===== src/rtl/fp_add_scheduler_if.sv =====
// Operand, adder and result bundle for fp_add_scheduler.
// Defining FP_SCHED_STATS_EN adds the statistics counters to the bundle.
interface fp_add_scheduler_if;
  logic        a_valid;
  logic        a_ready;
  logic [31:0] a_op1;
  logic [31:0] a_op2;
  logic        a_sub;
  logic        b_valid;
  logic        b_ready;
  logic [31:0] b_op1;
  logic [31:0] b_op2;
  logic        b_sub;
  logic        fpu_valid;
  logic [31:0] fpu_op1;
  logic [31:0] fpu_op2;
  logic [31:0] fpu_res;
  logic        a_res_valid;
  logic        a_res_ready;
  logic [31:0] a_res_data;
  logic        b_res_valid;
  logic        b_res_ready;
  logic [31:0] b_res_data;
  logic        busy;
`ifdef FP_SCHED_STATS_EN
  logic [15:0] stat_a_ops;
  logic [15:0] stat_b_ops;
  logic [15:0] stat_stall;
`endif

  modport slave (
    input  a_valid, a_op1, a_op2, a_sub, b_valid, b_op1, b_op2, b_sub,
    input  fpu_res, a_res_ready, b_res_ready,
    output a_ready, b_ready, fpu_valid, fpu_op1, fpu_op2,
    output a_res_valid, a_res_data, b_res_valid, b_res_data,
    output busy
`ifdef FP_SCHED_STATS_EN
    , output stat_a_ops, stat_b_ops, stat_stall
`endif
  );

  modport master (
    output a_valid, a_op1, a_op2, a_sub, b_valid, b_op1, b_op2, b_sub,
    output fpu_res, a_res_ready, b_res_ready,
    input  a_ready, b_ready, fpu_valid, fpu_op1, fpu_op2,
    input  a_res_valid, a_res_data, b_res_valid, b_res_data,
    input  busy
`ifdef FP_SCHED_STATS_EN
    , input stat_a_ops, stat_b_ops, stat_stall
`endif
  );
endinterface


===== src/rtl/fp_add_scheduler.sv =====
// Shares one pipelined FP adder between two requesters with round-robin, credits and result FIFOs.
// Define FP_SCHED_STATS_EN to add saturating grant/stall counters.
module fp_add_scheduler #(
  parameter int LATENCY    = 4,
  parameter int FIFO_DEPTH = 4
) (
  input  logic              clk,
  input  logic              rst_n,
  fp_add_scheduler_if.slave sched
);
  localparam int CW = $clog2(FIFO_DEPTH + 1);
  localparam int PW = $clog2(FIFO_DEPTH);
  localparam logic [CW-1:0] CREDIT_MAX = CW'(FIFO_DEPTH);

  // Index 0 is requester A, index 1 is requester B.
  logic [1:0]       w_valid;
  logic [1:0][31:0] w_op1;
  logic [1:0][31:0] w_op2;
  logic [1:0]       w_sub;
  logic [1:0]       w_res_ready;
  logic [1:0]       w_elig;
  logic [1:0]       w_grant;
  logic [1:0]       w_pop;
  logic [1:0]       w_push;
  logic [1:0]       w_nonempty;
  logic [1:0][31:0] w_head;

  logic               r_rr_last;
  logic               r_fpu_valid;
  logic [31:0]        r_fpu_op1;
  logic [31:0]        r_fpu_op2;
  logic               r_issue_id;
  logic [LATENCY-1:0] r_tag_valid;
  logic [LATENCY-1:0] r_tag_id;

  assign w_valid     = {sched.b_valid, sched.a_valid};
  assign w_op1       = {sched.b_op1, sched.a_op1};
  assign w_op2       = {sched.b_op2, sched.a_op2};
  assign w_sub       = {sched.b_sub, sched.a_sub};
  assign w_res_ready = {sched.b_res_ready, sched.a_res_ready};

  // On a tie, the requester not granted last wins.
  always_comb begin
    w_grant = w_elig;
    if (w_elig == 2'b11) begin
      w_grant = r_rr_last ? 2'b01 : 2'b10;
    end
  end

  genvar gi;
  generate
    for (gi = 0; gi < 2; gi++) begin : g_req
      logic [CW-1:0] r_credit;
      logic [PW:0]   r_wr_ptr;
      logic [PW:0]   r_rd_ptr;
      logic [31:0]   r_mem [FIFO_DEPTH];

      assign w_elig[gi]     = w_valid[gi] & (r_credit != '0);
      assign w_nonempty[gi] = (r_wr_ptr != r_rd_ptr);
      assign w_pop[gi]      = w_nonempty[gi] & w_res_ready[gi];
      assign w_push[gi]     = r_tag_valid[LATENCY-1] & (r_tag_id[LATENCY-1] == 1'(gi));
      assign w_head[gi]     = w_nonempty[gi] ? r_mem[r_rd_ptr[PW-1:0]] : 32'd0;

      // Credits cover both FIFO occupancy and results still inside the adder.
      always_ff @(posedge clk or negedge rst_n) begin
        if (!rst_n) begin
          r_credit <= CREDIT_MAX;
          r_wr_ptr <= '0;
          r_rd_ptr <= '0;
        end else begin
          case ({w_grant[gi], w_pop[gi]})
            2'b10:   r_credit <= r_credit - 1'b1;
            2'b01:   r_credit <= r_credit + 1'b1;
            default: r_credit <= r_credit;
          endcase
          if (w_push[gi]) r_wr_ptr <= r_wr_ptr + 1'b1;
          if (w_pop[gi])  r_rd_ptr <= r_rd_ptr + 1'b1;
        end
      end

      always_ff @(posedge clk) begin
        if (w_push[gi]) r_mem[r_wr_ptr[PW-1:0]] <= sched.fpu_res;
      end
    end
  endgenerate

  always_ff @(posedge clk or negedge rst_n) begin
    if (!rst_n) begin
      r_rr_last   <= 1'b1;
      r_fpu_valid <= 1'b0;
      r_fpu_op1   <= '0;
      r_fpu_op2   <= '0;
      r_issue_id  <= 1'b0;
      r_tag_valid <= '0;
      r_tag_id    <= '0;
    end else begin
      r_fpu_valid <= |w_grant;
      if (|w_grant) begin
        r_rr_last  <= w_grant[1];
        r_issue_id <= w_grant[1];
        r_fpu_op1  <= w_op1[w_grant[1]];
        r_fpu_op2  <= {w_op2[w_grant[1]][31] ^ w_sub[w_grant[1]], w_op2[w_grant[1]][30:0]};
      end
      r_tag_valid[0] <= r_fpu_valid;
      r_tag_id[0]    <= r_issue_id;
      for (int k = LATENCY - 1; k > 0; k--) begin
        r_tag_valid[k] <= r_tag_valid[k-1];
        r_tag_id[k]    <= r_tag_id[k-1];
      end
    end
  end

  // Ready is masked while reset is asserted so every output reads 0.
  assign sched.a_ready     = w_grant[0] & rst_n;
  assign sched.b_ready     = w_grant[1] & rst_n;
  assign sched.fpu_valid   = r_fpu_valid;
  assign sched.fpu_op1     = r_fpu_op1;
  assign sched.fpu_op2     = r_fpu_op2;
  assign sched.a_res_valid = w_nonempty[0];
  assign sched.a_res_data  = w_head[0];
  assign sched.b_res_valid = w_nonempty[1];
  assign sched.b_res_data  = w_head[1];
  assign sched.busy        = (|r_tag_valid) | (|w_nonempty) | r_fpu_valid;

`ifdef FP_SCHED_STATS_EN
  logic [15:0] r_stat_a_ops;
  logic [15:0] r_stat_b_ops;
  logic [15:0] r_stat_stall;

  always_ff @(posedge clk or negedge rst_n) begin
    if (!rst_n) begin
      r_stat_a_ops <= '0;
      r_stat_b_ops <= '0;
      r_stat_stall <= '0;
    end else begin
      if (w_grant[0] && r_stat_a_ops != 16'hFFFF) r_stat_a_ops <= r_stat_a_ops + 16'd1;
      if (w_grant[1] && r_stat_b_ops != 16'hFFFF) r_stat_b_ops <= r_stat_b_ops + 16'd1;
      if ((|(w_valid & ~w_elig)) && r_stat_stall != 16'hFFFF) r_stat_stall <= r_stat_stall + 16'd1;
    end
  end

  assign sched.stat_a_ops = r_stat_a_ops;
  assign sched.stat_b_ops = r_stat_b_ops;
  assign sched.stat_stall = r_stat_stall;
`else
  // No statistics hardware in this build.
`endif
endmodule


===== src/flat_wrapper.sv =====
// flat-port wrapper written by rule: the top's interface ports become plain ports
module fp_add_scheduler_flat 
#(
  parameter int LATENCY    = 4,
  parameter int FIFO_DEPTH = 4
)
  (clk, rst_n, sched_a_valid, sched_a_op1, sched_a_op2, sched_a_sub, sched_b_valid, sched_b_op1, sched_b_op2, sched_b_sub, sched_fpu_res, sched_a_res_ready, sched_b_res_ready, sched_a_ready, sched_b_ready, sched_fpu_valid, sched_fpu_op1, sched_fpu_op2, sched_a_res_valid, sched_a_res_data, sched_b_res_valid, sched_b_res_data, sched_busy);
  fp_add_scheduler_if sched_i ();
  input  logic clk;
  input  logic rst_n;
  input wire logic [$bits(sched_i.a_valid)-1:0] sched_a_valid;
  input wire logic [$bits(sched_i.a_op1)-1:0] sched_a_op1;
  input wire logic [$bits(sched_i.a_op2)-1:0] sched_a_op2;
  input wire logic [$bits(sched_i.a_sub)-1:0] sched_a_sub;
  input wire logic [$bits(sched_i.b_valid)-1:0] sched_b_valid;
  input wire logic [$bits(sched_i.b_op1)-1:0] sched_b_op1;
  input wire logic [$bits(sched_i.b_op2)-1:0] sched_b_op2;
  input wire logic [$bits(sched_i.b_sub)-1:0] sched_b_sub;
  input wire logic [$bits(sched_i.fpu_res)-1:0] sched_fpu_res;
  input wire logic [$bits(sched_i.a_res_ready)-1:0] sched_a_res_ready;
  input wire logic [$bits(sched_i.b_res_ready)-1:0] sched_b_res_ready;
  output wire logic [$bits(sched_i.a_ready)-1:0] sched_a_ready;
  output wire logic [$bits(sched_i.b_ready)-1:0] sched_b_ready;
  output wire logic [$bits(sched_i.fpu_valid)-1:0] sched_fpu_valid;
  output wire logic [$bits(sched_i.fpu_op1)-1:0] sched_fpu_op1;
  output wire logic [$bits(sched_i.fpu_op2)-1:0] sched_fpu_op2;
  output wire logic [$bits(sched_i.a_res_valid)-1:0] sched_a_res_valid;
  output wire logic [$bits(sched_i.a_res_data)-1:0] sched_a_res_data;
  output wire logic [$bits(sched_i.b_res_valid)-1:0] sched_b_res_valid;
  output wire logic [$bits(sched_i.b_res_data)-1:0] sched_b_res_data;
  output wire logic [$bits(sched_i.busy)-1:0] sched_busy;
  assign sched_i.a_valid = sched_a_valid;
  assign sched_i.a_op1 = sched_a_op1;
  assign sched_i.a_op2 = sched_a_op2;
  assign sched_i.a_sub = sched_a_sub;
  assign sched_i.b_valid = sched_b_valid;
  assign sched_i.b_op1 = sched_b_op1;
  assign sched_i.b_op2 = sched_b_op2;
  assign sched_i.b_sub = sched_b_sub;
  assign sched_i.fpu_res = sched_fpu_res;
  assign sched_i.a_res_ready = sched_a_res_ready;
  assign sched_i.b_res_ready = sched_b_res_ready;
  assign sched_a_ready = sched_i.a_ready;
  assign sched_b_ready = sched_i.b_ready;
  assign sched_fpu_valid = sched_i.fpu_valid;
  assign sched_fpu_op1 = sched_i.fpu_op1;
  assign sched_fpu_op2 = sched_i.fpu_op2;
  assign sched_a_res_valid = sched_i.a_res_valid;
  assign sched_a_res_data = sched_i.a_res_data;
  assign sched_b_res_valid = sched_i.b_res_valid;
  assign sched_b_res_data = sched_i.b_res_data;
  assign sched_busy = sched_i.busy;
  fp_add_scheduler #(.LATENCY(LATENCY), .FIFO_DEPTH(FIFO_DEPTH)) u_core (.clk(clk), .rst_n(rst_n), .sched(sched_i));
endmodule

===== config.mk =====
export PLATFORM = ihp-sg13g2
export DESIGN_NAME = fp_add_scheduler_flat
export DESIGN_NICKNAME = d
export VERILOG_FILES = /design/src/rtl/fp_add_scheduler_if.sv /design/src/rtl/fp_add_scheduler.sv /design/src/flat_wrapper.sv
export SDC_FILE = /design/constraint.sdc
export NUM_CORES = 1
export LEC_CHECK = 0
export ABC_AREA = 1
export CAP_MARGIN = 5
export CORE_MARGIN = 24
export CORE_UTILIZATION = 67
export DETAILED_ROUTE_END_ITERATION = 6
export DONT_BUFFER_PORTS = 1
export PLACE_DENSITY = 0.85
export SETUP_SLACK_MARGIN = 0.2
export SLEW_MARGIN = 10
export SYNTH_ARGS = -nofsm -noshare
export SYNTH_HDL_FRONTEND = slang
export SYNTH_SLANG_ARGS = --single-unit

===== constraint.sdc =====
create_clock -name clk -period 2.49 [get_ports clk]
set_clock_uncertainty 0.2 [all_clocks]
set_input_delay 0.249 -clock clk [delete_from_list [all_inputs] [get_ports clk]]
set_output_delay 0.249 -clock clk [all_outputs]
set_load 0.005 [all_outputs]

===== ihp-sg13g2_excerpts/config.mk =====
# From ihp-sg13g2/config.mk (excerpt)
# The design's config.mk overrides what is set with ?=.
export DONT_USE_CELLS += \
sg13g2_lgcp_1 \
sg13g2_sighold \
sg13g2_slgcp_1 \
sg13g2_dfrbp_2
export CORE_MARGIN ?= 17.5
export PLACE_DENSITY ?= 0.65
export MIN_ROUTING_LAYER    ?= Metal2
export MAX_ROUTING_LAYER    ?= Metal5

===== ihp-sg13g2_excerpts/tech.lef =====
# From ihp-sg13g2/lef/sg13g2_tech.lef (excerpt)
LAYER Metal2
  TYPE ROUTING ;
  DIRECTION VERTICAL ;
  PITCH 0.48 ;
  WIDTH 0.20 ;
END Metal2
LAYER Metal3
  TYPE ROUTING ;
  DIRECTION HORIZONTAL ;
  PITCH 0.42 ;
  WIDTH 0.20 ;
END Metal3
LAYER Metal4
  TYPE ROUTING ;
  DIRECTION VERTICAL ;
  PITCH 0.48 ;
  WIDTH 0.20 ;
END Metal4
LAYER Metal5
  TYPE ROUTING ;
  DIRECTION HORIZONTAL ;
  PITCH 0.42 ;
  WIDTH 0.20 ;
END Metal5
# From ihp-sg13g2/lef/sg13g2_stdcell.lef (excerpt)
SITE CoreSite
  CLASS CORE ;
  SIZE 0.48 BY 3.78 ;
END CoreSite

===== ihp-sg13g2_excerpts/setRC.tcl =====
# From ihp-sg13g2/setRC.tcl (excerpt)
# Resistance in kohm and capacitance in pF, per um of wire. Final timing uses extracted values instead.
set_layer_rc -layer Metal2 -resistance 2.53519E-03 -capacitance 1.69121E-04
set_layer_rc -layer Metal3 -resistance 1.54329E-03 -capacitance 1.82832E-04
set_layer_rc -layer Metal4 -resistance 6.31424E-04 -capacitance 1.66454E-04
set_layer_rc -layer Metal5 -resistance 6.84051E-04 -capacitance 8.57431E-05
set_wire_rc -signal -resistance 2.07259E-03 -capacitance 1.73072E-04
set_wire_rc -clock -resistance 2.48603E-03 -capacitance 1.44812E-04

===== ihp-sg13g2_excerpts/cells.lib =====
/* An excerpt, not the whole library; the values are those that the flow read. Cells: for some kinds
   of gate, the type with the most instances after synthesis (run 1). It also covers part of the
   worst setup path after synthesis (run 1). Delay tables are given for some arcs of that path, cut
   to the rows and columns near its slews and loads. Of an arc's conditions, only those that set its
   delay on the path are kept. The other tables are samples, cut to their first index points. Other
   cells, attributes and tables are omitted. */
/* ihp-sg13g2/lib/sg13g2_stdcell_typ_1p20V_25C.lib */
library (sg13g2_stdcell_typ_1p20V_25C) {
  delay_model : table_lookup;
  capacitive_load_unit (1,pf);
  leakage_power_unit : "1pW";
  time_unit : "1ns";
  voltage_unit : "1V";
  input_threshold_pct_fall : 50;
  input_threshold_pct_rise : 50;
  nom_temperature : 25;
  nom_voltage : 1.2;
  output_threshold_pct_fall : 50;
  output_threshold_pct_rise : 50;
  slew_lower_threshold_pct_fall : 20;
  slew_lower_threshold_pct_rise : 20;
  slew_upper_threshold_pct_fall : 80;
  slew_upper_threshold_pct_rise : 80;
  operating_conditions (sg13g2_stdcell_typ_1p20V_25C) {
    process : 1;
    temperature : 25;
    voltage : 1.2;
  }
  power_lut_template (POWER_7x7ds1) {
    variable_1 : input_transition_time;
    variable_2 : total_output_net_capacitance;
  }
  lu_table_template (TIMING_DELAY_7x7ds1) {
    variable_1 : input_net_transition;
    variable_2 : total_output_net_capacitance;
  }
  power_lut_template (passive_POWER_7x1ds1) {
    variable_1 : input_transition_time;
  }
  cell (sg13g2_a21oi_1) {
    area : 9.072;
    cell_leakage_power : 114.477;
    pin (Y) {
      direction : "output";
      function : "!((A1*A2)+B1)";
    }
    pin (A1) {
      direction : "input";
      capacitance : 0.00301392;
      rise_capacitance : 0.00298592;
      fall_capacitance : 0.00304192;
    }
    pin (A2) {
      direction : "input";
      capacitance : 0.00304949;
      rise_capacitance : 0.00309582;
      fall_capacitance : 0.00300316;
    }
    pin (B1) {
      direction : "input";
      capacitance : 0.00287829;
      rise_capacitance : 0.0029488;
      fall_capacitance : 0.00280779;
    }
  }
  cell (sg13g2_a221oi_1) {
    area : 14.5152;
    pin (Y) {
      direction : "output";
      function : "!((A1*A2)+(B1*B2)+C1)";
      timing () {
        related_pin : "C1";
        timing_sense : negative_unate;
        timing_type : combinational;
        when : "(!A1 * !A2 * B1 * !B2)";
        cell_rise (TIMING_DELAY_7x7ds1) {
          index_1 ("0.0186, 0.0966, 0.174");
          index_2 ("0.001, 0.0234");
          values ( \
            "0.0608354, 0.227885", \
            "0.0892334, 0.26018", \
            "0.109292, 0.292247" \
          );
        }
      }
    }
    pin (A1) {
      direction : "input";
      capacitance : 0.00296655;
      rise_capacitance : 0.00294125;
      fall_capacitance : 0.00299185;
    }
    pin (A2) {
      direction : "input";
      capacitance : 0.00300247;
      rise_capacitance : 0.00305076;
      fall_capacitance : 0.00295419;
    }
    pin (B1) {
      direction : "input";
      capacitance : 0.00292453;
      rise_capacitance : 0.00291621;
      fall_capacitance : 0.00293285;
    }
    pin (B2) {
      direction : "input";
      capacitance : 0.00302059;
      rise_capacitance : 0.00308525;
      fall_capacitance : 0.00295594;
    }
    pin (C1) {
      direction : "input";
      capacitance : 0.0028559;
      rise_capacitance : 0.00293337;
      fall_capacitance : 0.00277843;
    }
  }
  cell (sg13g2_buf_2) {
    area : 9.072;
    pin (X) {
      direction : "output";
      function : "A";
      timing () {
        related_pin : "A";
        timing_sense : positive_unate;
        timing_type : combinational;
        cell_fall (TIMING_DELAY_7x7ds1) {
          index_1 ("0.0186, 0.0966");
          index_2 ("0.001, 0.0468");
          values ( \
            "0.0610477, 0.122568", \
            "0.0973287, 0.160149" \
          );
        }
      }
    }
    pin (A) {
      direction : "input";
      capacitance : 0.00261926;
      rise_capacitance : 0.002663;
      fall_capacitance : 0.00257552;
    }
  }
  cell (sg13g2_buf_8) {
    area : 23.5872;
    pin (X) {
      direction : "output";
      function : "A";
      timing () {
        related_pin : "A";
        timing_sense : positive_unate;
        timing_type : combinational;
        cell_fall (TIMING_DELAY_7x7ds1) {
          index_1 ("0.0186, 0.0966, 0.174");
          index_2 ("0.001, 0.1872");
          values ( \
            "0.0630408, 0.128584", \
            "0.100198, 0.166951", \
            "0.124937, 0.193854" \
          );
        }
      }
    }
    pin (A) {
      direction : "input";
      capacitance : 0.00856578;
      rise_capacitance : 0.00870885;
      fall_capacitance : 0.00842272;
    }
  }
  cell (sg13g2_dfrbpq_1) {
    area : 48.9888;
    cell_leakage_power : 510.516;
    pin (Q) {
      direction : "output";
      function : "IQ";
      timing () {
        related_pin : "CLK";
        timing_sense : non_unate;
        timing_type : rising_edge;
        cell_fall (TIMING_DELAY_7x7ds1) {
          index_1 ("0.0186, 0.0966, 0.174");
          index_2 ("0.001, 0.0234");
          values ( \
            "0.154285, 0.209118", \
            "0.191894, 0.246853", \
            "0.217177, 0.272107" \
          );
        }
      }
    }
    pin (CLK) {
      direction : "input";
      capacitance : 0.00276968;
      rise_capacitance : 0.00296935;
      fall_capacitance : 0.00253673;
      internal_power () {
        rise_power (passive_POWER_7x1ds1) {
          index_1 ("0.0186, 0.0966, 0.174");
          values ( \
            "0.0110468, 0.0106605, 0.0106869" \
          );
        }
      }
    }
    pin (D) {
      direction : "input";
      capacitance : 0.00141962;
      rise_capacitance : 0.00140953;
      fall_capacitance : 0.00142972;
    }
    pin (RESET_B) {
      direction : "input";
      capacitance : 0.00508666;
      rise_capacitance : 0.00509659;
      fall_capacitance : 0.00507838;
    }
    ff (IQ,IQN) {
      clear : "RESET_B'";
      clocked_on : "CLK";
      next_state : "D";
    }
  }
  cell (sg13g2_nand2_1) {
    area : 7.2576;
    cell_leakage_power : 81.2456;
    pin (Y) {
      direction : "output";
      function : "!(A*B)";
      internal_power () {
        related_pin : "B";
        rise_power (POWER_7x7ds1) {
          index_1 ("0.0186, 0.0966, 0.174");
          index_2 ("0.001, 0.0234, 0.039");
          values ( \
            "0.00191815, 0.00206323, 0.00203896", \
            "0.00176814, 0.00192937, 0.00193448", \
            "0.00188254, 0.00186873, 0.00190522" \
          );
        }
      }
    }
    pin (A) {
      direction : "input";
      capacitance : 0.00288593;
      rise_capacitance : 0.00292764;
      fall_capacitance : 0.00284422;
    }
    pin (B) {
      direction : "input";
      capacitance : 0.00297812;
      rise_capacitance : 0.00309603;
      fall_capacitance : 0.0028602;
    }
  }
  cell (sg13g2_nor2_1) {
    area : 7.2576;
    cell_leakage_power : 82.9235;
    pin (Y) {
      direction : "output";
      function : "!(A+B)";
      timing () {
        related_pin : "B";
        timing_sense : negative_unate;
        timing_type : combinational;
        cell_fall (TIMING_DELAY_7x7ds1) {
          index_1 ("0.0186, 0.0966, 0.174, 0.3294");
          index_2 ("0.001, 0.0234");
          values ( \
            "0.0219387, 0.0737406", \
            "0.0431965, 0.119781", \
            "0.0545436, 0.154157", \
            "0.0688692, 0.205559" \
          );
        }
      }
    }
    pin (A) {
      direction : "input";
      capacitance : 0.00304068;
      rise_capacitance : 0.00301218;
      fall_capacitance : 0.00306918;
    }
    pin (B) {
      direction : "input";
      capacitance : 0.00291906;
      rise_capacitance : 0.00299277;
      fall_capacitance : 0.00284534;
    }
  }
  cell (sg13g2_o21ai_1) {
    area : 9.072;
    cell_leakage_power : 126.64;
    pin (Y) {
      direction : "output";
      function : "!((A1+A2)*B1)";
      timing () {
        related_pin : "A1";
        timing_sense : negative_unate;
        timing_type : combinational;
        cell_rise (TIMING_DELAY_7x7ds1) {
          index_1 ("0.0186, 0.0966, 0.174");
          index_2 ("0.001, 0.0234");
          values ( \
            "0.0668415, 0.223627", \
            "0.0953483, 0.256032", \
            "0.113884, 0.283765" \
          );
        }
      }
    }
    pin (A1) {
      direction : "input";
      capacitance : 0.00337155;
      rise_capacitance : 0.00346418;
      fall_capacitance : 0.00327892;
    }
    pin (A2) {
      direction : "input";
      capacitance : 0.0033406;
      rise_capacitance : 0.00352754;
      fall_capacitance : 0.00315366;
    }
    pin (B1) {
      direction : "input";
      capacitance : 0.00320963;
      rise_capacitance : 0.00329962;
      fall_capacitance : 0.00311964;
    }
  }
}

Word-level counts from Yosys, hierarchy flattened --
Memory sizes are Yosys's and may differ from the RTL's. Cells that the tools add are included.
Word-level totals: flip-flop bits (word level) 93, RAM bits 256, output and inout port bits 134, word-level logic and storage cells 66, memories kept 2
Operators by class: add/subtract/negate cells 8, magnitude comparators 1, equality and inequality tests 7, multiplexer cells 16, bitwise operators 12, reductions and logical operators 7
Memory list:
- u_core.g_req[0].r_mem | words 4, bits a word 32, rd ports 1, clocked after memory_dff 0, write ports 1, line fp_add_scheduler.sv:56 | logic [31:0] r_mem [FIFO_DEPTH];
- u_core.g_req[1].r_mem | words 4, bits a word 32, rd ports 1, clocked after memory_dff 0, write ports 1, line fp_add_scheduler.sv:56
Operator list (number):
- 32-bit two-way mux | 6
- 3-bit by 1-bit adder with 3-bit output (second input constant) | 6
- 3-bit case mux with 2 select lines | 2
- 1-bit AND | 8
- 2-bit equality test (second input constant) | 3
- 1-bit two-way mux | 6
- 3-bit != test | 2
- 3-bit nonzero test | 2
- 3-bit by 1-bit subtractor with 3-bit output (second input constant) | 2
- 2-bit by 1-bit equality test with 1-bit output (second input constant) | 2
- 2-bit two-way mux | 2
- 2-bit nonzero test | 2
- 2-bit OR reduction | 2
- 4-bit OR reduction | 1
- 1-bit by 2-bit < comparator with 1-bit output (second input constant) | 1
- 1-bit OR | 2
- 1-bit NOT | 1
- 1-bit XOR | 1

Longest topological paths before layout --
Gate-level depths: netlist (run 1).
word-level depth 7, gate-level depth with buffers 11, gate-level depth less buffers 10

Worst setup path after synthesis (run 1) --
OpenSTA, ideal clock, no wires.
kind flip-flop to output port, start reg u_core.g_req[1].r_rd_ptr[0], end out sched_b_res_data[25], arrival 749 ps, data required time 2041 ps, setup slack 1292 ps, cell stages (with the launch flop) 8, path through dfrbpq_1 buf_8 buf_2 buf_2 o21ai_1 a21oi_1 a221oi_1 nor2_1
Between the ends: cells in the longest elaborated chain, start to end 2, elaborated cells on any way between the ends 3, those cells by class eq/ne (1); mux (1); memory (1)
RTL lines:
- from (decl) | line fp_add_scheduler.sv:55 | logic [PW:0] r_rd_ptr;
- from (signal assigned) | line fp_add_scheduler.sv:77 | if (w_pop[gi]) r_rd_ptr <= r_rd_ptr + 1'b1;
- memory 4 x 32 bit or 3-bit != test (tied branches)
- 32-bit two-way mux (*) | line fp_add_scheduler.sv:62 | assign w_head[gi] = w_nonempty[gi] ? r_mem[r_rd_ptr[PW-1:0]] : 32'd0;
- to (decl) | line flat_wrapper.sv:30 | output wire logic [$bits(sched_i.b_res_data)-1:0] sched_b_res_data;
Every way passes the cells marked *; elsewhere a longest branch is shown, timed or not.

Worst setup path after layout (run 1) --
start reg u_core.g_req[0].r_credit[0], end reg u_core.r_fpu_op2[4], in the netlist u_core.sched.fpu_op2[4]
Between the ends: cells in the longest elaborated chain, start to end 6, elaborated cells on any way between the ends 7, those cells by class eq/ne (1); mux (3); bitwise (1); reduce/logical (2)
RTL lines:
- from (decl) | line fp_add_scheduler.sv:53 | logic [CW-1:0] r_credit;
- from (signal assigned) | line fp_add_scheduler.sv:72 | 2'b10: r_credit <= r_credit - 1'b1;
- from (signal assigned) | line fp_add_scheduler.sv:73 | 2'b01: r_credit <= r_credit + 1'b1;
- from (signal assigned) | line fp_add_scheduler.sv:74 | default: r_credit <= r_credit;
- 3-bit nonzero test (*) | line fp_add_scheduler.sv:58 | assign w_elig[gi] = w_valid[gi] & (r_credit != '0);
- 1-bit AND (*) | line fp_add_scheduler.sv:58
- 2-bit equality test | line fp_add_scheduler.sv:45 | if (w_elig == 2'b11) begin
- 2-bit two-way mux (*) | line fp_add_scheduler.sv:45
- 32-bit two-way mux (2 in series)
- to (signal assigned) | line fp_add_scheduler.sv:102 | r_fpu_op2 <= {w_op2[w_grant[1]][31] ^ w_sub[w_grant[1]], w_op2[w_grant[1]][30:0]};
- to (decl) | line fp_add_scheduler.sv:31 | logic [31:0] r_fpu_op2;
Every way passes the cells marked *; elsewhere a longest branch is shown, timed or not. The select of a mux whose other input is x is not followed. A chain may end at the register's enable or synchronous reset.

Use of the excerpt's cells after synthesis (run 1) --
Instances and area:
- dfrbpq_1 | number 349, area of all instances 17097.1 µm²
- nand2_1 | number 315, area of all instances 2286.1 µm²
- o21ai_1 | number 238, area of all instances 2159.1 µm²
- nor2_1 | number 167, area of all instances 1212.0 µm²
- a21oi_1 | number 163, area of all instances 1478.7 µm²
- buf_2 | number 66, area of all instances 598.8 µm²
- a221oi_1 | number 64, area of all instances 929.0 µm²
- buf_8 | number 25, area of all instances 589.7 µm²
- other types (19) | number 321, area of all instances 2728.4 µm²
- all cells | number 1708, area of all instances 29079.0 µm²

Slew, load and delay along the worst setup path after synthesis (run 1) --
OpenSTA, ideal clock, no wires.
Launch: kind flip-flop to output port, clock arrival at the launching flip-flop 0.0000 ns
Arcs:
- dfrbpq_1 | pins CLK to Q, edge in and out rise to fall, input slew 0.0000 ns, fanout 1, output load 0.0084 pF, arc delay 0.1635 ns, output arrival 0.1635 ns
- buf_8 | pins A to X, edge in and out fall to fall, input slew 0.0358 ns, fanout 6, output load 0.0208 pF, arc delay 0.0782 ns, output arrival 0.2417 ns
- buf_2 | pins A to X, edge in and out fall to fall, input slew 0.0240 ns, fanout 10, output load 0.0300 pF, arc delay 0.1025 ns, output arrival 0.3442 ns
- buf_2 | pins A to X, edge in and out fall to fall, input slew 0.0577 ns, fanout 10, output load 0.0318 pF, arc delay 0.1211 ns, output arrival 0.4653 ns
- o21ai_1 | pins A1 to Y, edge in and out fall to rise, input slew 0.0610 ns, fanout 1, output load 0.0030 pF, arc delay 0.0962 ns, output arrival 0.5615 ns
- a21oi_1 | pins B1 to Y, edge in and out rise to fall, input slew 0.0692 ns, fanout 1, output load 0.0028 pF, arc delay 0.0418 ns, output arrival 0.6033 ns
- a221oi_1 | pins C1 to Y, edge in and out fall to rise, input slew 0.0473 ns, fanout 1, output load 0.0030 pF, arc delay 0.0863 ns, output arrival 0.6896 ns
- nor2_1 | pins B to Y, edge in and out rise to fall, input slew 0.1106 ns, fanout 1, output load 0.0050 pF, arc delay 0.0597 ns, output arrival 0.7492 ns
At the end point: arrival 0.7492 ns, data required time 2.0410 ns, setup slack 1.2918 ns

==> impl_metrics.toml, run 1 <==
[global_routing]
grt_pass1_wl_um = 107200
antenna_found_initial = 0
grt_use_metal2_pct = 36.32
grt_max_degree = 95
grt_pass1_vias = 14307
gr-max-usage-layer = "Metal2"
grt_overflow_total = 0
grtUsageTotal_pct = 14.06
metal4_usage_pct = 1.571
grt.metal3_usage_pct = 20.25

[sta]
max_freq_ghz = 0.4383
period_share_pct = 91.63
slew_headroom_pct = 83.17
final_max_slew_viol_count = 0
max_slew.worst_pin.slew_ps = 422.1
drv_fanout = 1
rsz0062_at_grt = "false"
setup_slack_ps = 208.4
fin_crit_ps = 2282
finalHoldViolations = 0
setup_viol = 0
tns_ps = 0

[yosys]
synth_cell_types = 27
synth_cells = 1708
yosysWarnings = 1
synth.cell_area_mm2 = 0.02908
synth-seq-cells = 349
avgSynthCellArea_um2 = 17.03
seq_area_frac_synth_pct = 58.80

[cts]
htreeDepth = 3
cts_tree = "done"
clk_latency_ps = 320
clockBufferDepth = 3
clockRootBuffer = "buf_8"
numClockSinks = 349
cts-buffers-inserted = 53
cts.clk_slew.worst_paths_ps = 30

[min_path]
hold_end = "u_core.r_tag_valid[2]"
whs_path_depth = 0
hold_class = "flip-flop to flip-flop"
worstHoldStart = "u_core.r_tag_valid[1]"

[critical_path]
cp_cell_sequence = "nor2_2 > a21oi_2 > nor2_2 > buf_1 > buf_1 > buf_1 > nand2_1 > nand3_1 > dlygate4sd3_1"
reg2reg_slack_ps = 210
cp-start-kind = "flip-flop"
reg2reg_depth = 9
worstSetupEndpointType = "flip-flop"
r2r_start = "u_core.g_req[0].r_credit[0]"
crit_required_ps = 2490
crit_top_cell = "buf_1"
crit_type = "flip-flop to flip-flop"
cp_slowest_stage_delay_ps = 390
path_buf_inv = 4
crit_slowest_cell = "dlygate4sd3_1"
cp-startpoint = "u_core.g_req[0].r_credit[0]"
crit_path_max_fanout = 8
cp.arrival_ps = 2280
reg2reg_to = "u_core.sched.fpu_op2[4]"
cp_top_family = "buffers and inverters"

[die]
ios = 302
taps = 0
start_util_pct = 68.39
die_w_um = 256.3
die-area_mm2 = 0.06571
coreArea_mm2 = 0.04252
die_y_um = 256.3
row_count = 54

[power_and_ir_drop]
p_comb_share_pct = 27.6
irDropWorstVdd_mv = 21.61
internal_power_w = 0.01670
switching_share_pct = 29.02
power.share.clock_pct = 20.1
p_per_area_mw_per_mm2 = 654.9
seqPwrFrac_pct = 52.4
power_leakage_nw = 740.6
p_sw_w = 0.006831

[detailed_routing]
wl_per_cell_um = 33.01
detail-route-antenna-nets = 0
vias_per_cell = 6.617
drcViolationCount = 0
drtPass1Iterations = 5
routed_wl_um = 74110
first_iter_violations = 1453
num_vias = 14856

[run_status]
outcome = "finished, violations left"
violations = "fanout limit"

[final_layout]
finalInstanceArea_mm2 = 0.03594
drive_above_1_share_pct = 4.410
nets = 2410
area.growth.synth_to_final_pct = 23.59
diodes = 0
fin_util_pct = 84.52

[place]
gp_congestion = 0.6322
hpwlAfterDp_um = 46560
pre_cts_slack_ps = 481.0
portBuffers = 0
dpl_cell_area_mm2 = 0.03064

[job]
max_cap_viol_count = 0
-- worst reg2reg max path, stage delays in order (launching register included) --
cell and delay, ps:
dfrbpq_1 230, nor2_2 130, a21oi_2 150, nor2_2 190, buf_1 220, buf_1 200, buf_1 220, nand2_1 140
nand3_1 90, dlygate4sd3_1 390
-- cells in the mapped netlist --
cell | count | area share [%]
inv_2 | 1 | 0.025
a21oi_1 | 163 | 5.1
a21oi_2 | 2 | 0.10
nand3_1 | 95 | 3.0
a221oi_1 | 64 | 3.2
buf_4 | 17 | 0.85
nor3_2 | 4 | 0.22
tiehi | 1 | 0.025
nand2_2 | 10 | 0.37
buf_1 | 17 | 0.42
nor2_1 | 167 | 4.2
inv_1 | 127 | 2.4
buf_8 | 25 | 2.0
and2_1 | 1 | 0.031
nor2b_1 | 2 | 0.062
o21ai_1 | 238 | 7.4
buf_2 | 66 | 2.1
a22oi_1 | 11 | 0.41
nor2b_2 | 5 | 0.22
xnor2_1 | 13 | 0.65
dfrbpq_1 | 349 | 59
nor3_1 | 1 | 0.031
nand4_1 | 1 | 0.037
a21o_1 | 1 | 0.044
nand2_1 | 315 | 7.9
xor2_1 | 7 | 0.35
nor2_2 | 5 | 0.19
-- final cells by class --
| type | count | area [µm²] |
|---|---|---|
| fill | 1305 | 6583 |
| timing repair buffer | 349 | 4146 |
| clock buffer | 58 | 2413 |
| sequential | 349 | 17100 |
| tie | 256 | 1858 |
| multi-input combinational | 1105 | 9725 |
| inverter | 128 | 698.5 |
-- layer usage --
layer   up-vias  wire length (µm)
Metal4       41              6626
Metal3      932             30040
Metal1     6806                 -
Metal5        -               222
Metal2     7077             37220
-- kinds of logic (layout without fill, tap and decap cells) --
| logic type | after synthesis | after routing | share of synthesized area [%] |
|---|---|---|---|
| buffers and inverters | 253 | 535 | 7.762 |
| DFF | 349 | 349 | 58.80 |
| and+or+nand+nor | 606 | 606 | 16.16 |
| AOI/OAI and AO/OA | 479 | 479 | 16.26 |
| xor gates and xnor gates | 20 | 20 | 0.9983 |
| other | 1 | 256 | 0.02496 |
-- worst max-delay path by stage --
| stage | cells after the start | slack, ps | to |
|---|---|---|---|
| 5_1_grt | 9 | 150 | u_core.sched.fpu_op2[4] |
| 6_report | 9 | 210 | u_core.sched.fpu_op2[4] |
| 3_5_place_dp | 9 | 480 | sched_b_res_data[10] |
| 2_1_floorplan | 7 | 1290 | sched_b_res_data[25] |
| 3_3_place_gp | 9 | 560 | sched_b_res_data[6] |
| 4_1_cts | 6 | 230 | sched_b_res_data[15] |
-- stage by stage --
stage / total power (W) / hold WS (ps) / instances
final: 0.02354 / 9.571 / 2245
after detailed placement: 0.01753 / -15.78 / 2012
after global placement: 0.01722 / -16.24 / 2011
after CTS: 0.02295 / -157.0 / 2239
after global routing: 0.02456 / 8.233 / 2245
after floorplan: 0.01600 / -16.42 / 1963
-- flip-flops by register name, summed over array words and instances (netlist names) --
register,cells
u_core.g_req.r_credit,6
u_core.sched.fpu_op2,32
u_core.r_tag_id,4
u_core.r_rr_last,1
u_core.g_req.r_rd_ptr,6
u_core.g_req.r_wr_ptr,6
u_core.r_tag_valid,4
u_core.g_req.r_mem,256
u_core.r_issue_id,1
u_core.sched.fpu_valid,1
u_core.sched.fpu_op1,32
-- power groups by stage --
stage               registers, W  logic [W]  clock network [W]
floorplan                 0.0118    0.00418                  0
global placement          0.0122    0.00504                  0
detailed placement        0.0122    0.00532                  0
CTS                       0.0122    0.00607            0.00468
global route              0.0125    0.00718            0.00491
finish                    0.0123    0.00649            0.00472
-- repair_timing --
item	CTS	global route
resized for setup	4	8
pin swaps	0	1
setup buffers	0	3
endpoints found under the setup margin	4	46
hold buffers	169	3
hold endpoints to repair	279	94
-- cell usage in the layout (no fill, tap or decap), types with 2 or more instances in the layout --
| cell | n |
|---|---|
| dfrbpq_1 | 348 |
| buf_8 | 10 |
| nor2_2 | 5 |
| a21oi_1 | 163 |
| buf_1 | 167 |
| inv_1 | 127 |
| xor2_1 | 7 |
| nor2b_2 | 6 |
| buf_16 | 49 |
| nand3_1 | 95 |
| xnor2_1 | 13 |
| a21oi_2 | 2 |
| nand2_2 | 11 |
| a221oi_1 | 64 |
| buf_2 | 9 |
| nand2_1 | 314 |
| dlygate4sd3_1 | 171 |
| o21ai_1 | 238 |
| tiehi | 256 |
| nor3_2 | 4 |
| a22oi_1 | 11 |
| nor2_1 | 167 |
Note: power is estimated with default switching activity, not from simulation.
==> run 2, diff against run 1 <==
--- a/config.mk
+++ b/config.mk
@@ -11,6 +11,7 @@
 export CORE_UTILIZATION = 67
 export DETAILED_ROUTE_END_ITERATION = 6
 export DONT_BUFFER_PORTS = 1
+export HOLD_SLACK_MARGIN = 0.1
 export PLACE_DENSITY = 0.85
 export SETUP_SLACK_MARGIN = 0.2
 export SLEW_MARGIN = 10
==> run 2 against run 1 <==
  * The flow still finishes with violations (fanout limit)
  * Die area did not move
  * Setup slack improved by 34 ps
  * Via count is 2.0% higher
  * First-iteration DRC count down 3.2%
  * Routed wire length shrank 0.29%
  * Power grew 1.8%
  * Clock power barely moved
  * Critical path depth grew 2
  * Cell count increased by 2.4%
  * Register-to-register slack better by 70 ps
==> impl_metrics.toml, run 2 (same netlist as run 1, synthesis figures left out) <==
[cts]
clockRootBuffer = "buf_8"
clockBufferDepth = 3
clk_latency_ps = 320
numClockSinks = 349
htreeDepth = 3
cts.clk_slew.worst_paths_ps = 30
cts_tree = "done"
cts-buffers-inserted = 53

[sta]
setup_slack_ps = 242.7
tns_ps = 0
period_share_pct = 90.25
slew_headroom_pct = 81.24
max_freq_ghz = 0.4450
rsz0062_at_grt = "false"
setup_viol = 0
drv_fanout = 1
max_slew.worst_pin.slew_ps = 470.4
fin_crit_ps = 2247
finalHoldViolations = 0
final_max_slew_viol_count = 0

[place]
hpwlAfterDp_um = 46560
dpl_cell_area_mm2 = 0.03064
portBuffers = 0
pre_cts_slack_ps = 481.0
gp_congestion = 0.6322

[detailed_routing]
wl_per_cell_um = 32.13
detail-route-antenna-nets = 0
drcViolationCount = 0
vias_per_cell = 6.589
first_iter_violations = 1406
num_vias = 15155
routed_wl_um = 73890
drtPass1Iterations = 5

[final_layout]
largest_reg_flops = 256
finalInstanceArea_mm2 = 0.03680
multi_input_area_mm2 = 0.009725
nets = 2465
fin_util_pct = 86.55
diodes = 0
final_cell_mix = "dfrbpq_1 (348), nand2_1 (314), tiehi (256)"
final_common_cell = "dfrbpq_1"
fillers = 1233
area.growth.synth_to_final_pct = 26.56
drive_above_1_share_pct = 4.304
regArea_mm2 = 0.01710

[min_path]
whs_path_depth = 2
worstHoldStart = "u_core.g_req[0].r_mem[2][11]"
hold_class = "flip-flop to flip-flop"
hold_end = "u_core.g_req[0].r_mem[2][11]"

[critical_path]
cp-start-kind = "input pin"
reg2reg_depth = 9
crit_path_max_fanout = 7
cp_slowest_stage_delay_ps = 410
reg2reg_to = "u_core.sched.fpu_op1[24]"
crit_required_ps = 2480
cp.arrival_ps = 2240
reg2reg_slack_ps = 280
worstSetupEndpointType = "flip-flop"
cp-startpoint = "sched_a_valid"
crit_slowest_cell = "dlygate4sd3_1"
r2r_start = "u_core.g_req[0].r_credit[1]"
crit_top_cell = "buf_1"
cp_cell_sequence = "dlygate4sd3_1 > inv_1 > a21oi_2 > nand2_1 > nand2_2 > buf_1 > buf_1 > buf_1 > a22oi_1 > o21ai_1 > dlygate4sd3_1"
crit_type = "input pin to flip-flop"

[global_routing]
grt_pass1_vias = 14586
antenna_found_initial = 0
grtUsageTotal_pct = 14.27
grt_overflow_total = 0
grt_pass1_wl_um = 109300
grt_max_degree = 95

[die]
die-area_mm2 = 0.06571
coreArea_mm2 = 0.04252
row_count = 54
die_y_um = 256.3
ios = 302
die_w_um = 256.3
taps = 0
start_util_pct = 68.39

[job]
max_cap_viol_count = 0

[power_and_ir_drop]
p_sw_w = 0.006842
power_leakage_nw = 708.1
switching_share_pct = 28.57
p_comb_share_pct = 29.0
seqPwrFrac_pct = 51.4
power.total_w = 0.02395
internal_power_w = 0.01711
irDropWorstVdd_mv = 22.09
p_per_area_mw_per_mm2 = 650.8
power.share.clock_pct = 19.6

[run_status]
violations = "fanout limit"
outcome = "finished, violations left"
-- run 2: cell count changes in the layout (fill, tap and decap cells not counted) --
cell	previous run	this run
dlygate4sd3_1	171	222
buf_1	167	171
-- run 2: layout make-up --
| class | instances | share of cell area [%] |
|---|---|---|
| Inverter | 128 | 1.898 |
| Sequential cell | 349 | 46.46 |
| Timing Repair Buffer | 404 | 13.61 |
| Tie cell | 256 | 5.049 |
| Clock buffer | 58 | 6.557 |
| Multi-Input combinational cell | 1105 | 26.43 |
-- run 2: repair_timing --
action | 4_1_cts | 5_1_grt
gates resized for setup | 4 | 8
pin swaps | 0 | 1
endpoints found under the setup margin | 4 | 39
hold buffers | 221 | 2
endpoints found under the hold margin | 437 | 93
setup buffers | 0 | 7
-- run 2: stage by stage --
stage | cells | hold WS (ps)
5_1_grt | 2300 | 114.1
6_report | 2300 | 96.08
2_1_floorplan | 1963 | -16.42
3_3_place_gp | 2011 | -16.24
3_5_place_dp | 2012 | -15.78
4_1_cts | 2291 | -157.0
-- run 2: metal layers --
layer	track usage (%)	vias to the layer above	share of wire [%]	routed length, µm
Metal4	1.439	34	8.7	6421
Metal3	20.52	984	41	30110
Metal2	37.07	7215	50	37090
Metal5	0	-	0.36	265
Metal1	-	6922	-	-
-- run 2: critical path: cells and delay by family --
kind / cells / cell delay, ps
AO/OA/AOI/OAI: 3 / 330
buffers and inverters: 6 / 1430
AND/OR/NAND/NOR: 2 / 210
-- run 2: worst max-delay path by stage --
stage                                to  slack (ps)  depth (start not counted)
2_1_floorplan      sched_b_res_data[25]        1290                          7
3_3_place_gp        sched_b_res_data[6]         560                          9
3_5_place_dp       sched_b_res_data[10]         480                          9
4_1_cts            sched_b_res_data[15]         230                          6
5_1_grt        u_core.sched.fpu_op1[23]         200                          9
6_report       u_core.sched.fpu_op1[15]         240                         11
-- run 2: power groups by stage --
stage / Clock (W) / Combinational (W) / Sequential (W)
after floorplan: 0 / 0.00418 / 0.0118
after global placement: 0 / 0.00504 / 0.0122
after detailed placement: 0 / 0.00532 / 0.0122
after CTS: 0.00468 / 0.00653 / 0.0122
after global routing: 0.00489 / 0.00766 / 0.0125
final: 0.00469 / 0.00695 / 0.0123
==> run 3, diff against run 2 <==
--- a/config.mk
+++ b/config.mk
@@ -8,11 +8,11 @@
 export ABC_AREA = 1
 export CAP_MARGIN = 5
 export CORE_MARGIN = 24
-export CORE_UTILIZATION = 67
+export CORE_UTILIZATION = 60
 export DETAILED_ROUTE_END_ITERATION = 6
 export DONT_BUFFER_PORTS = 1
 export HOLD_SLACK_MARGIN = 0.1
-export PLACE_DENSITY = 0.85
+export PLACE_DENSITY = 0.77
 export SETUP_SLACK_MARGIN = 0.2
 export SLEW_MARGIN = 10
 export SYNTH_ARGS = -nofsm -noshare
==> run 3 against run 2 <==
  * The flow still finishes with violations (fanout limit)
  * Via count shrank 4.1%
  * Critical path depth is the same
  * Die area grew 9.4%
  * Non-clock buffer count grew 16
==> impl_metrics.toml, run 3 (same netlist as run 1, synthesis figures left out) <==
[run_status]
outcome = "finished, violations left"
violations = "fanout limit"

[cts]
numClockSinks = 349
clockBufferDepth = 3
htreeDepth = 3
clockRootBuffer = "buf_8"
clk_latency_ps = 320
postCtsSetupBuffers = 0
cts-buffers-inserted = 53
cts_tree = "done"
cts.clk_slew.worst_paths_ps = 30

[final_layout]
final_common_cell = "dfrbpq_1"
area.growth.synth_to_final_pct = 27.40
drive_above_1_share_pct = 4.059
largest_reg_flops = 256
finalInstanceArea_mm2 = 0.03705
diodes = 0
fillers = 1778
final_cell_mix = "dfrbpq_1 (349), nand2_1 (315), tiehi (256)"
nets = 2481

[critical_path]
cp.arrival_ps = 2200
endpoint = "u_core.sched.fpu_op2[22]"
r2r_start = "u_core.g_req[0].r_credit[0]"
crit_required_ps = 2480
crit_type = "input pin to flip-flop"
reg2reg_slack_ps = 330
reg2reg_to = "u_core.sched.fpu_op2[22]"
cp-startpoint = "sched_a_valid"
crit_path_max_fanout = 8
worstSetupEndpointType = "flip-flop"
cp-start-kind = "input pin"
reg2reg_depth = 10

[sta]
setup_viol = 0
rsz0062_at_grt = "true"
max_slew.worst_pin.slew_ps = 421.8
final_max_slew_viol_count = 0
slew_headroom_pct = 83.18
period_share_pct = 88.60
fin_crit_ps = 2206
finalHoldViolations = 0
tns_ps = 0
drv_fanout = 1
max_freq_ghz = 0.4533

[global_routing]
grt_pass1_vias = 14162
grtUsageTotal_pct = 12.16
antenna_found_initial = 0
grt_overflow_total = 0
grt_max_degree = 95
grt_pass1_wl_um = 103700

[die]
ios = 302
die_y_um = 268.2
taps = 0
die-area_mm2 = 0.07190
coreArea_mm2 = 0.04737
die_w_um = 268.2
row_count = 57
start_util_pct = 61.39

[power_and_ir_drop]
power_leakage_nw = 964.5
seqPwrFrac_pct = 51.3
internal_power_w = 0.01721
power.share.clock_pct = 19.7
switching_share_pct = 27.76
irDropWorstVdd_mv = 16.83
p_sw_w = 0.006612
p_comb_share_pct = 29.0
p_per_area_mw_per_mm2 = 643.0

[detailed_routing]
metal2_length_um = 35220
metal4_length_um = 4564
routed_wl_um = 68990
num_vias = 14527
vias_per_cell = 6.272
drtPass1Iterations = 5
detail-route-antenna-nets = 0
routed.top_layer = "Metal5"
metal3_length_um = 29100
drcViolationCount = 0
wl_per_cell_um = 29.79
first_iter_violations = 1105

[min_path]
hold_class = "flip-flop to flip-flop"
worstHoldStart = "u_core.g_req[0].r_mem[2][9]"

[place]
dpl_cell_area_mm2 = 0.03071
hpwlAfterDp_um = 47690
portBuffers = 0
gp_congestion = 0.6235

[job]
max_cap_viol_count = 0
[run 3: cell types whose count changed in the layout (fill, tap and decap cells not counted), sizes merged]
cell	before	now
dlygate4sd3	222	237
buf	240	241
[run 3: through the flow]
| stage | utilization (%) | instances | total power (W) | setup slack (ps) | hold slack (ps) |
|---|---|---|---|---|---|
| 2_1_floorplan | - | 1963 | 0.01600 | 1292 | -16.42 |
| 3_3_place_gp | 64.84 | 2020 | 0.01734 | 733.4 | -16.16 |
| 3_5_place_dp | 64.84 | 2020 | 0.01761 | 640.2 | -15.78 |
| 4_1_cts | 78.07 | 2314 | 0.02356 | 278.1 | -160.4 |
| 5_1_grt | 78.21 | 2316 | 0.02496 | 170.2 | 108.1 |
| 6_report | 78.21 | 2316 | 0.02382 | 283.9 | 97.95 |
[run 3: worst max-delay path, stage by stage]
cell and delay, ps:
dlygate4sd3_1 400, inv_1 60, a21oi_2 40, buf_1 160, nor2_2 150, buf_1 180
buf_1 190, buf_1 210, nand2_1 90, nand3_1 70, dlygate4sd3_1 390
[run 3: repair_timing]
action,4_1_cts,5_1_grt
hold buffers,236,2
setup endpoints to repair,0,16
hold endpoints to repair,436,93
resized for setup,0,2
[run 3: worst min-delay path by stage]
stage / slack [ps] / end / depth (start not counted)
6_report: 100 / u_core.g_req[0].r_mem[2][9] / 2
5_1_grt: 110 / u_core.g_req[0].r_mem[1][27] / 2
4_1_cts: -160 / u_core.sched.fpu_op1[23] / 0
3_3_place_gp: -20 / u_core.r_tag_id[1] / 0
2_1_floorplan: -20 / u_core.r_tag_id[1] / 0
3_5_place_dp: -20 / u_core.r_tag_id[3] / 0
[run 3: power by group through the flow]
stage	logic [W]	clock network (W)	registers [W]
after floorplan	0.00418	0	0.0118
after global placement	0.00515	0	0.0122
after detailed placement	0.00540	0	0.0122
after CTS	0.00671	0.00470	0.0122
after global routing	0.00768	0.00489	0.0124
final	0.00690	0.00470	0.0122
[run 3: layout make-up]
class / instances / area (µm²) / area share [%]
multi-input combinational: 1105 / 9718 / 26.23
sequential: 349 / 17100 / 46.15
timing repair buffer: 420 / 5262 / 14.20
inverter: 128 / 698.5 / 1.886
clock buffer: 58 / 2413 / 6.514
tie: 256 / 1858 / 5.015
[run 3: per-layer routing]
layer,vias to the layer above,track usage [%]
Metal1,6967,-
Metal2,6809,31.38
Metal3,733,18.17
Metal4,18,0.5353
Metal5,-,0
